### src/rtl/l1_memory_port_arbiter.sv
// Two-port (instruction/data) arbiter in front of a single L1 memory port.
// One burst owns the memory at a time; beats and responses pass through unbuffered.
module l1_memory_port_arbiter #(
    parameter int unsigned P_FIRST_PRIORITY = 0
) (
    input  logic        iCLOCK,
    input  logic        iRESET_SYNC,
    // port 0: instruction side
    input  logic        iP0_REQ,
    output logic        oP0_LOCK,
    input  logic [2:0]  iP0_LEN,
    input  logic [1:0]  iP0_ORDER,
    input  logic [3:0]  iP0_MASK,
    input  logic        iP0_RW,
    input  logic [31:0] iP0_ADDR,
    input  logic [31:0] iP0_DATA,
    output logic        oP0_VALID,
    // port 1: data side
    input  logic        iP1_REQ,
    output logic        oP1_LOCK,
    input  logic [2:0]  iP1_LEN,
    input  logic [1:0]  iP1_ORDER,
    input  logic [3:0]  iP1_MASK,
    input  logic        iP1_RW,
    input  logic [31:0] iP1_ADDR,
    input  logic [31:0] iP1_DATA,
    output logic        oP1_VALID,
    output logic [63:0] oP_DATA,
    // memory side
    output logic        oMEM_REQ,
    output logic [1:0]  oMEM_ORDER,
    output logic [3:0]  oMEM_MASK,
    output logic        oMEM_RW,
    output logic [31:0] oMEM_ADDR,
    output logic [31:0] oMEM_DATA,
    input  logic        iMEM_LOCK,
    input  logic        iMEM_VALID,
    input  logic [63:0] iMEM_DATA,
    output logic        oERR_STRAY
);

    typedef enum logic [1:0] {S_IDLE, S_ISSUE, S_DRAIN} state_t;

    localparam logic LAST_RESET = (P_FIRST_PRIORITY == 0) ? 1'b1 : 1'b0;

    state_t      state_q, state_d;
    logic        owner_q, owner_d;
    logic        last_q, last_d;
    logic [2:0]  len_q, len_d;
    logic [3:0]  iss_cnt_q, iss_cnt_d;
    logic [3:0]  rsp_cnt_q, rsp_cnt_d;
    logic        err_q, err_d;

    logic        grant;
    logic        own_req;
    logic        beat_acc;
    logic [3:0]  total;

    // On a tie the port that did not win last time gets the grant.
    assign grant    = (iP0_REQ && iP1_REQ) ? ~last_q : iP1_REQ;
    assign own_req  = owner_q ? iP1_REQ : iP0_REQ;
    assign beat_acc = (state_q == S_ISSUE) && own_req && !iMEM_LOCK;
    assign total    = {1'b0, len_q} + 4'd1;

    always_ff @(posedge iCLOCK) begin
        if (iRESET_SYNC) begin
            state_q   <= S_IDLE;
            owner_q   <= 1'b0;
            last_q    <= LAST_RESET;
            len_q     <= 3'd0;
            iss_cnt_q <= 4'd0;
            rsp_cnt_q <= 4'd0;
            err_q     <= 1'b0;
        end else begin
            state_q   <= state_d;
            owner_q   <= owner_d;
            last_q    <= last_d;
            len_q     <= len_d;
            iss_cnt_q <= iss_cnt_d;
            rsp_cnt_q <= rsp_cnt_d;
            err_q     <= err_d;
        end
    end

    always_comb begin
        state_d   = state_q;
        owner_d   = owner_q;
        last_d    = last_q;
        len_d     = len_q;
        iss_cnt_d = iss_cnt_q;
        rsp_cnt_d = rsp_cnt_q;
        err_d     = err_q;
        case (state_q)
            S_IDLE: begin
                if (iMEM_VALID) err_d = 1'b1;
                if (iP0_REQ || iP1_REQ) begin
                    state_d   = S_ISSUE;
                    owner_d   = grant;
                    last_d    = grant;
                    len_d     = grant ? iP1_LEN : iP0_LEN;
                    iss_cnt_d = 4'd0;
                    rsp_cnt_d = 4'd0;
                end
            end
            S_ISSUE: begin
                if (beat_acc)   iss_cnt_d = iss_cnt_q + 4'd1;
                if (iMEM_VALID) rsp_cnt_d = rsp_cnt_q + 4'd1;
                // Last response may land with the last beat: skip DRAIN then.
                if (beat_acc && (iss_cnt_d == total))
                    state_d = (rsp_cnt_d == total) ? S_IDLE : S_DRAIN;
            end
            S_DRAIN: begin
                if (iMEM_VALID) rsp_cnt_d = rsp_cnt_q + 4'd1;
                if (rsp_cnt_d == total) state_d = S_IDLE;
            end
            default: state_d = S_IDLE;
        endcase
    end

    always_comb begin
        oP0_LOCK  = 1'b1;
        oP1_LOCK  = 1'b1;
        oP0_VALID = 1'b0;
        oP1_VALID = 1'b0;
        oMEM_REQ  = 1'b0;
        if (state_q == S_ISSUE) begin
            oMEM_REQ = own_req;
            if (owner_q) oP1_LOCK = iMEM_LOCK;
            else         oP0_LOCK = iMEM_LOCK;
        end
        if ((state_q != S_IDLE) && iMEM_VALID) begin
            if (owner_q) oP1_VALID = 1'b1;
            else         oP0_VALID = 1'b1;
        end
    end

    assign oMEM_ORDER = owner_q ? iP1_ORDER : iP0_ORDER;
    assign oMEM_MASK  = owner_q ? iP1_MASK  : iP0_MASK;
    assign oMEM_RW    = owner_q ? iP1_RW    : iP0_RW;
    assign oMEM_ADDR  = owner_q ? iP1_ADDR  : iP0_ADDR;
    assign oMEM_DATA  = owner_q ? iP1_DATA  : iP0_DATA;
    assign oP_DATA    = iMEM_DATA;
    assign oERR_STRAY = err_q;

endmodule

### config.mk
export PLATFORM = asap7
export DESIGN_NAME = l1_memory_port_arbiter
export DESIGN_NICKNAME = d
export VERILOG_FILES = /design/src/rtl/l1_memory_port_arbiter.sv
export SDC_FILE = /design/constraint.sdc
export NUM_CORES = 1
export LEC_CHECK = 0
export ABC_AREA = 0
export BUFFER_PORTS_ARGS = -buffer_cell BUFx4_ASAP7_75t_R
export CORE_UTILIZATION = 32
export CORNER = WC
export CTS_CLUSTER_DIAMETER = 5
export DETAILED_ROUTE_END_ITERATION = 16
export PLACE_DENSITY = 0.78
export SETUP_SLACK_MARGIN = 30.0
export SKIP_LAST_GASP = 1
export SYNTH_ARGS = -nofsm -noshare
export SYNTH_HDL_FRONTEND = slang
export SYNTH_SLANG_ARGS = --single-unit
export TNS_END_PERCENT = 50
### constraint.sdc
# times in ps, capacitances in fF
create_clock -name iCLOCK -period 590 [get_ports iCLOCK]
set_input_delay 147.5 -clock iCLOCK [delete_from_list [all_inputs] [get_ports iCLOCK]]
set_output_delay 147.5 -clock iCLOCK [all_outputs]
set_load 1 [all_outputs]
==> impl_metrics.yaml, run 1 <==
floorplan:
  dieArea_um2: 157
  ioPinCount: 359
  die_w_um: 12.5
  initial_core_util: 0.329
  rows: 38
  die_h_um: 12.5
  core_um2: 107
sta:
  slew_violations: 0
  rsz0062_at_grt: "no"
  hold_viol_final: 0
  hold_ws_ps: 101
  post-route-worst-setup-slack_ps: 47.4
  relSlewSlack: 0.593
  setup_viol: 0
  tns_ps: 0
  tightest_slew_ps: 130
  fin_skew_ps: 5.08
  fmax_ghz: 1.84
  post-route-min-period_ps: 543
  period_share: 0.920
job:
  cap_violations: 0
clocking:
  cts_setup_buffers: 0
  cts_tree: "built"
  clk_pin_slew_worst_paths_ps: 46
  ctsResizeCount: 2
  clock_latency_ps: 66
  cts_hold_buf: 0
  root_buffer: "BUFx2"
  cts_max_path_buffers: 2
  cts_max_level: 1
  cts_buffers: 3
  cts_sinks: 16
logic_synthesis:
  async_flop_share: 0
  synthCells: 370
  synth_xor_area_frac: 0.0367
  syn_area_per_cell_um2: 0.0956
  ys_types: 29
  synthAdderAreaFrac: 0
  synth-seq-cells: 16
  synthTopCellsByCount: "BUFx2 (86), AO21x1 (83), AND2x2 (82)"
  synth_comb_area_leader: "simple AND/OR/NAND/NOR gates"
  synth_top_area_frac: 0.205
  yosysWarningCount: 1
  synth-simple-area-share: 0.327
  synth_top_flop_cell: "DFFHQNx1"
  netlist_top_cells_area: "AO21x1 (21%), AND2x2 (20%), BUFx2 (18%)"
  synth_most_common_cell: "BUFx2"
  synth_top_area_cell: "AO21x1"
  syn_nets: 588
  synth_compound_gate_area_share: 0.296
  synth_area_um2: 35.4
  ys_seq_area_frac: 0.132
worst_setup_path:
  start_kind: "register"
  critPathKind: "register to output port"
  worstPathArrival_ps: 395
  timing.rr.start: "owner_q"
  cp.required_ps: 443
  worst_setup_path_end_kind: "output port"
  crit_start: "owner_q"
  crit_fanout: 25
layout:
  final_cells: 597
  antenna_cells: 0
  nNetsFinal: 740
  drive_above_1_share: 0.681
  area_growth_pct: 56.7
pwr:
  vdd_drop_max_mv: 0.976
  leakage_nw: 756
  power_density_nw_per_um2: 2690
route:
  ant_nets: 0
  vias: 3893
  wl_per_cell_um: 2.93
  vias_per_cell: 6.52
  first_pass_iters: 4
  wirelength_um: 1750
  drc: 0
  drt_iter0_drc: 44
status:
  outcome: "completed"
global_route:
  grt_pass1_wl_um: 2330
  grt_max_degree: 51
  grt_pass1_vias: 3761
  grt-ovfl-total: 0
  grtUsageTotal: 0.126
placement:
  gp_congestion: 0.574
  io_buffers: 230
  place_hpwl_um: 1550
  dpl.cell_count: 593
  preCtsSetupSlack_ps: 62.1
worst_hold_path:
  hp-class: "register to register"
  hp-start: "iss_cnt_q[2]"
cell families (layout without fill, tap and decap cells):
group / Yosys count / after routing
AND/OR/NAND/NOR: 130 / 130
AO/OA/AOI/OAI: 110 / 110
buffers and inverters: 106 / 257
flip-flops: 16 / 16
XOR/XNOR: 8 / 8
through the flow:
stage,utilization,power (mW),area (um2)
after floorplan,-,0.0914,35.4
after global placement,0.512,0.135,55.0
after detailed placement,0.512,0.135,55.0
after CTS,0.515,0.150,55.4
after global routing,0.516,0.155,55.4
final,0.516,0.149,55.4
report_power, final:
group	internal, mW	switching [mW]
clock network	0.00648	0.00822
logic	0.0668	0.0360
registers	0.0281	0.00246
placed cells by master (no fill, tap or decap), types with 2 or more instances in the layout:
cell type  netlist  routed
BUFx4            0     230
AOI21x1          3       3
INVx3            1       2
OA211x2          4       4
NAND2x1         11      11
OA21x2          10      10
XNOR2x2          5       5
OR3x1            5       5
AND2x2          82      82
DFFHQNx1        16      15
XOR2x2           2       2
BUFx2           86       6
OR4x1            5       5
AND4x1           3       3
OAI22x1          3       3
AND3x1           8       8
NOR2x1           7       7
INVx1           16      15
OR2x2            7       7
AO21x1          83      83
OAI21x1          3       3
area by class of cell:
class | instances | area (um2)
sequential | 16 | 4.68
tap | 76 | 2.22
clock buffer | 4 | 0.335
inverter | 17 | 0.802
multi-input combinational | 248 | 23.3
timing repair buffer | 236 | 24.0
fill | 577 | 52.1
path summary, 6_finish.rpt:
check	to	slack, ps	depth (start not counted)
max	oMEM_DATA[7]	47	4
min	iss_cnt_q[2]	101	1
max reg2reg	state_q[1]	136	7
min reg2reg	iss_cnt_q[2]	101	1
flip-flops by register name, indices dropped and copies added (netlist names):
signal,cells
iss_cnt_q,4
last_q,1
len_q,3
oERR_STRAY,1
owner_q,1
rsp_cnt_q,4
state_q,2
critical path, stage by stage, from the launching register on:
cell      delay, ps
DFFHQNx2        122
BUFx3            65
AND2x2           47
AO21x1           42
BUFx4            46
per-layer routing:
layer	GRT usage	up-vias	wire, um
M1	-	1457	-
M2	0.199	1820	422
M3	0.181	342	549
M4	0.0969	226	345
M5	0.146	40	384
M6	0.0350	8	45
M7	0	-	0
Power figures use the tool's default switching activity.
==> inputs of run 2 (changes only) <==
Settings changed: CORE_ASPECT_RATIO from default to 1.5.
==> impl_metrics.yaml, run 2 (synthesized netlist as in run 1, its figures left out) <==
status:
  outcome: "completed"
global_route:
  grt_use_m4: 0.111
  use_m3: 0.173
  grt.busiest_layer: "M2"
  grt_pass1_vias: 3752
  grt_max_degree: 61
  m2_usage: 0.199
  grt_pass1_wl_um: 2150
  grt-ovfl-total: 0
  grtUsageTotal: 0.110
layout:
  layout_commonest_cell: "BUFx4"
  top_regs: "iss_cnt_q x4, rsp_cnt_q x4, len_q x3"
  area_growth_pct: 59.0
  final_cell_mix: "BUFx4 (233), AO21x1 (83), AND2x2 (82)"
  antenna_cells: 0
  drive_above_1_share: 0.682
  nNetsFinal: 741
clocking:
  cts_buffers: 3
  cts_max_level: 1
  cts_hold_buf: 0
  root_buffer: "BUFx4"
  cts_max_path_buffers: 2
  cts_tree: "built"
  cts_sinks: 16
  clk_pin_slew_worst_paths_ps: 31
  clock_latency_ps: 73
sta:
  relSlewSlack: 0.638
  period_share: 0.908
  rsz0062_at_grt: "no"
  tightest_slew_ps: 116
  hold_viol_final: 0
  post-route-min-period_ps: 536
  fin_skew_ps: 3.58
  tns_ps: 0
  setup_viol: 0
  slew_violations: 0
  post-route-worst-setup-slack_ps: 54.1
  fmax_ghz: 1.87
floorplan:
  dieArea_um2: 157
  initial_core_util: 0.327
  ioPinCount: 359
  die_h_um: 14.9
  die_w_um: 10.6
  core_um2: 108
  rows: 47
pwr:
  leakage_nw: 765
  vdd_drop_max_mv: 0.694
  power_density_nw_per_um2: 2700
worst_setup_path:
  timing.rr.start: "owner_q"
  cp.required_ps: 443
  worst_setup_path_end_kind: "output port"
  start_kind: "register"
  critPathKind: "register to output port"
  crit_start: "owner_q"
  crit_fanout: 39
  worstPathArrival_ps: 388
placement:
  io_buffers: 230
  preCtsSetupSlack_ps: 65.0
  gp_congestion: 0.559
  place_hpwl_um: 1320
route:
  ant_nets: 0
  first_pass_iters: 3
  wirelength_um: 1510
  drt_iter0_drc: 111
  vias_per_cell: 6.22
  drc: 0
  wl_per_cell_um: 2.45
  vias: 3834
worst_hold_path:
  hp-start: "iss_cnt_q[2]"
  hp-class: "register to register"
job:
  cap_violations: 0
run 2: cell count changes in the layout (fill, tap and decap cells not counted):
cell and delta:
BUFx4 +3, BUFx2 -2, BUFx12f +1, BUFx5 -1
run 2: area by class of cell:
| class | count | area, um2 |
|---|---|---|
| clock buffers | 4 | 0.423 |
| fillers | 578 | 52.0 |
| inverters | 17 | 0.802 |
| multi-input cells | 248 | 23.3 |
| flip-flops and latches | 16 | 4.68 |
| well taps | 94 | 2.74 |
| repair buffers | 237 | 24.3 |
run 2: critical path, stage by stage, from the launching register on:
cell and delay, ps:
DFFHQNx2 119, INVx3 42, BUFx6f 55, AO21x1 46, BUFx4 40
run 2: repair_timing:
action | CTS | global route
setup buffers | 2 | 0
endpoints found under the setup margin | 65 | 4
resized for setup | 1 | 4
gates cloned | 0 | 0
run 2: path summary, 6_finish.rpt:
| path | end | slack, ps | cells after the start |
|---|---|---|---|
| hold reg to reg | iss_cnt_q[2] | 102 | 1 |
| setup / recovery | oMEM_DATA[29] | 54 | 4 |
| setup reg to reg | state_q[1] | 104 | 7 |
| hold / removal | iss_cnt_q[2] | 102 | 1 |
run 2: metal layers:
| metal | wire length (um) | share of wire | vias up |
|---|---|---|---|
| M1 | - | - | 1459 |
| M2 | 439 | 0.29 | 1832 |
| M3 | 538 | 0.36 | 328 |
| M4 | 359 | 0.24 | 177 |
| M5 | 160 | 0.11 | 38 |
| M6 | 14 | 0.0093 | 0 |
| M7 | 0 | 0 | - |
run 2: power by group:
part / internal [mW] / switching, mW / total (mW)
registers: 0.0282 / 0.00236 / 0.0306
logic: 0.0673 / 0.0353 / 0.103
clock network: 0.00958 / 0.00854 / 0.0181
total: 0.105 / 0.0462 / 0.152
run 2: metrics by stage:
step	cells	power (mW)	utilization	instance area [um2]	hold WS, ps
floorplan	370	0.0914	-	35.4	95.4
global placement	610	0.134	0.513	55.5	99.5
detailed placement	610	0.134	0.513	55.5	104
CTS	616	0.152	0.518	56.1	104
global route	616	0.157	0.520	56.2	107
finish	616	0.152	0.520	56.2	102
==> inputs of run 3 (changes only) <==
Settings changed: ABC_AREA 0 to 1, PLACE_DENSITY 0.78 to 0.76.
Clock period 590 ps to 580 ps, I/O delays scaled along.
==> impl_metrics.yaml, run 3 <==
status:
  outcome: "completed"
worst_setup_path:
  timing.rr.start: "owner_q"
  critPathKind: "register to output port"
  crit_buf_inv: 2
  start_kind: "register"
  worst_setup_path_end_kind: "output port"
  cpMaxStageDelayCell: "DFFHQNx3"
  slowest_delay_ps: 132
  path_cells: "BUFx10 -> AND2x2 -> AO21x1 -> BUFx4"
  crit_fanout: 50
  cp.required_ps: 435
  worstPathArrival_ps: 403
  crit_family: "flip-flops"
  crit_start: "owner_q"
sta:
  fin_skew_ps: 5.04
  period_share: 0.945
  tns_ps: 0
  slew_violations: 0
  hold_viol_final: 0
  relSlewSlack: 0.596
  setup_viol: 0
  fmax_ghz: 1.82
  tightest_slew_ps: 129
  post-route-min-period_ps: 548
  rsz0062_at_grt: "no"
clocking:
  cts_max_level: 1
  cts_tree: "built"
  cts_buffers: 3
  cts_max_path_buffers: 2
  root_buffer: "BUFx4"
  clk_pin_slew_worst_paths_ps: 31
  cts_sinks: 16
  clock_latency_ps: 73
  cts_hold_buf: 0
global_route:
  grt_pass1_wl_um: 2150
  grt_pass1_vias: 3836
  grt-ovfl-total: 0
  grt_max_degree: 73
  grtUsageTotal: 0.107
logic_synthesis:
  syn_area_per_cell_um2: 0.0956
  synth_area_um2: 37.4
  ys_seq_area_frac: 0.125
  syn_nets: 609
  yosysWarningCount: 1
  synth-seq-cells: 16
  async_flop_share: 0
  netlist_top_cells_area: "AO21x1 (20%), AND2x2 (20%), BUFx2 (17%)"
  ys_types: 22
  synth_top_area_frac: 0.201
  synth_top_area_cell: "AO21x1"
  synthTopCellsByCount: "AO21x1 (86), BUFx2 (86), AND2x2 (85)"
  synthCells: 391
  synth_top_flop_cell: "DFFHQNx1"
pwr:
  intPower_uw: 118
  seqPwrFrac: 0.190
  p_switching_uw: 59.8
  vdd_drop_max_mv: 0.966
  switching_share: 0.335
  leakage_nw: 775
  power_frac_clock: 0.094
  power_density_nw_per_um2: 3060
  p_comb_frac: 0.716
floorplan:
  initial_core_util: 0.330
  core_um2: 113
  die_w_um: 10.8
  ioPinCount: 359
  die_h_um: 15.2
  dieArea_um2: 165
  rows: 48
layout:
  top_regs: "iss_cnt_q x4, rsp_cnt_q x4, len_q x3"
  final_cell_mix: "BUFx4 (233), AO21x1 (86), AND2x2 (85)"
  drive_above_1_share: 0.635
  regArea_um2: 4.69
  area_growth_pct: 56.2
  antenna_cells: 0
  layout_commonest_cell: "BUFx4"
  nNetsFinal: 761
  fillCellCount: 627
  final_cells: 638
  multi_input_area_um2: 25.1
placement:
  gp_congestion: 0.562
  dpl.cell_count: 633
  io_buffers: 230
  place_hpwl_um: 1370
route:
  drt_iter0_drc: 77
  wirelength_um: 1540
  ant_nets: 0
  first_pass_iters: 2
  vias: 3889
  wl_per_cell_um: 2.41
  vias_per_cell: 6.10
  drc: 0
worst_hold_path:
  hp-class: "primary input to register"
  hp-start: "iRESET_SYNC"
job:
  cap_violations: 0
[run 3: changes by cell type after synthesis, sizes merged, moves of 5 or more]
| cell | previous run | this run |
|---|---|---|
| AOI21 | 3 | 13 |
| INV | 17 | 27 |
| NAND2 | 11 | 20 |
| NAND3 | 0 | 7 |
| NOR2 | 7 | 15 |
| OA21 | 10 | 2 |
| OAI21 | 3 | 9 |
| OR2 | 7 | 0 |
| OR4 | 5 | 0 |
| XNOR2 | 6 | 1 |
[run 3: per-stage QoR]
stage | setup WS (ps) | total power, mW | instance area [um2] | utilization | hold slack, ps
floorplan | 122 | 0.113 | 37.4 | - | 119
global placement | 82.0 | 0.161 | 57.7 | 0.509 | 120
detailed placement | 78.8 | 0.162 | 57.7 | 0.509 | 120
CTS | 13.7 | 0.178 | 58.1 | 0.512 | 96.0
global route | 20.9 | 0.186 | 58.4 | 0.515 | 95.3
finish | 31.8 | 0.179 | 58.4 | 0.515 | 96.3
[run 3: final timing paths]
| kind | end | slack (ps) | cells after the start |
|---|---|---|---|
| setup / recovery | oMEM_ADDR[10] | 32 | 4 |
| hold / removal | state_q[0] | 96 | 2 |
| setup reg to reg | state_q[1] | 110 | 10 |
| hold reg to reg | len_q[2] | 122 | 2 |
[run 3: power by group through the flow]
stage,combinational [mW],clock [mW],sequential (mW)
2_1_floorplan,0.0786,0,0.0342
3_3_place_gp,0.126,0,0.0348
3_5_place_dp,0.127,0,0.0349
4_1_cts,0.128,0.0168,0.0340
5_1_grt,0.134,0.0179,0.0341
6_report,0.128,0.0168,0.0339
[run 3: final cells by class]
| cell class | instances | share of cell area |
|---|---|---|
| inverters | 27 | 0.0220 |
| clock buffers | 4 | 0.00649 |
| repair buffers | 234 | 0.413 |
| well taps | 96 | 0.0479 |
| flip-flops and latches | 16 | 0.0804 |
| multi-input cells | 261 | 0.430 |
[run 3: repair_timing]
item | 4_1_cts | 5_1_grt
setup buffers | 0 | 1
resized for setup | 2 | 8
pin swaps | 0 | 0
setup endpoints to repair | 70 | 72
[run 3: cell families after synthesis]
| group | count (synthesis) | share of synthesized area |
|---|---|---|
| AOI/OAI and AO/OA | 117 | 0.297 |
| xor gates and xnor gates | 7 | 0.0300 |
| buffers and inverters | 114 | 0.204 |
| and+or+nand+nor | 137 | 0.345 |
| DFF | 16 | 0.125 |
[run 3: routing by layer]
layer  track usage  vias up  wire length, um
M1               -     1504                -
M7               0        -                0
M6          0.0102        2               11
M2           0.191     1847              428
M5          0.0602       40              165
M4           0.117      180              399
M3           0.167      316              533
[run 3: worst reg2reg max path: stages, from the launching register on]
cell and delay, ps:
DFFHQNx3 132, BUFx2 50, NAND2x1 23, AOI21x1 50
NAND2x2 51, NAND2x1 24, AOI21x1 25, OAI21x1 22
OAI21x1 34, NAND3x1 22, AOI21x1 20
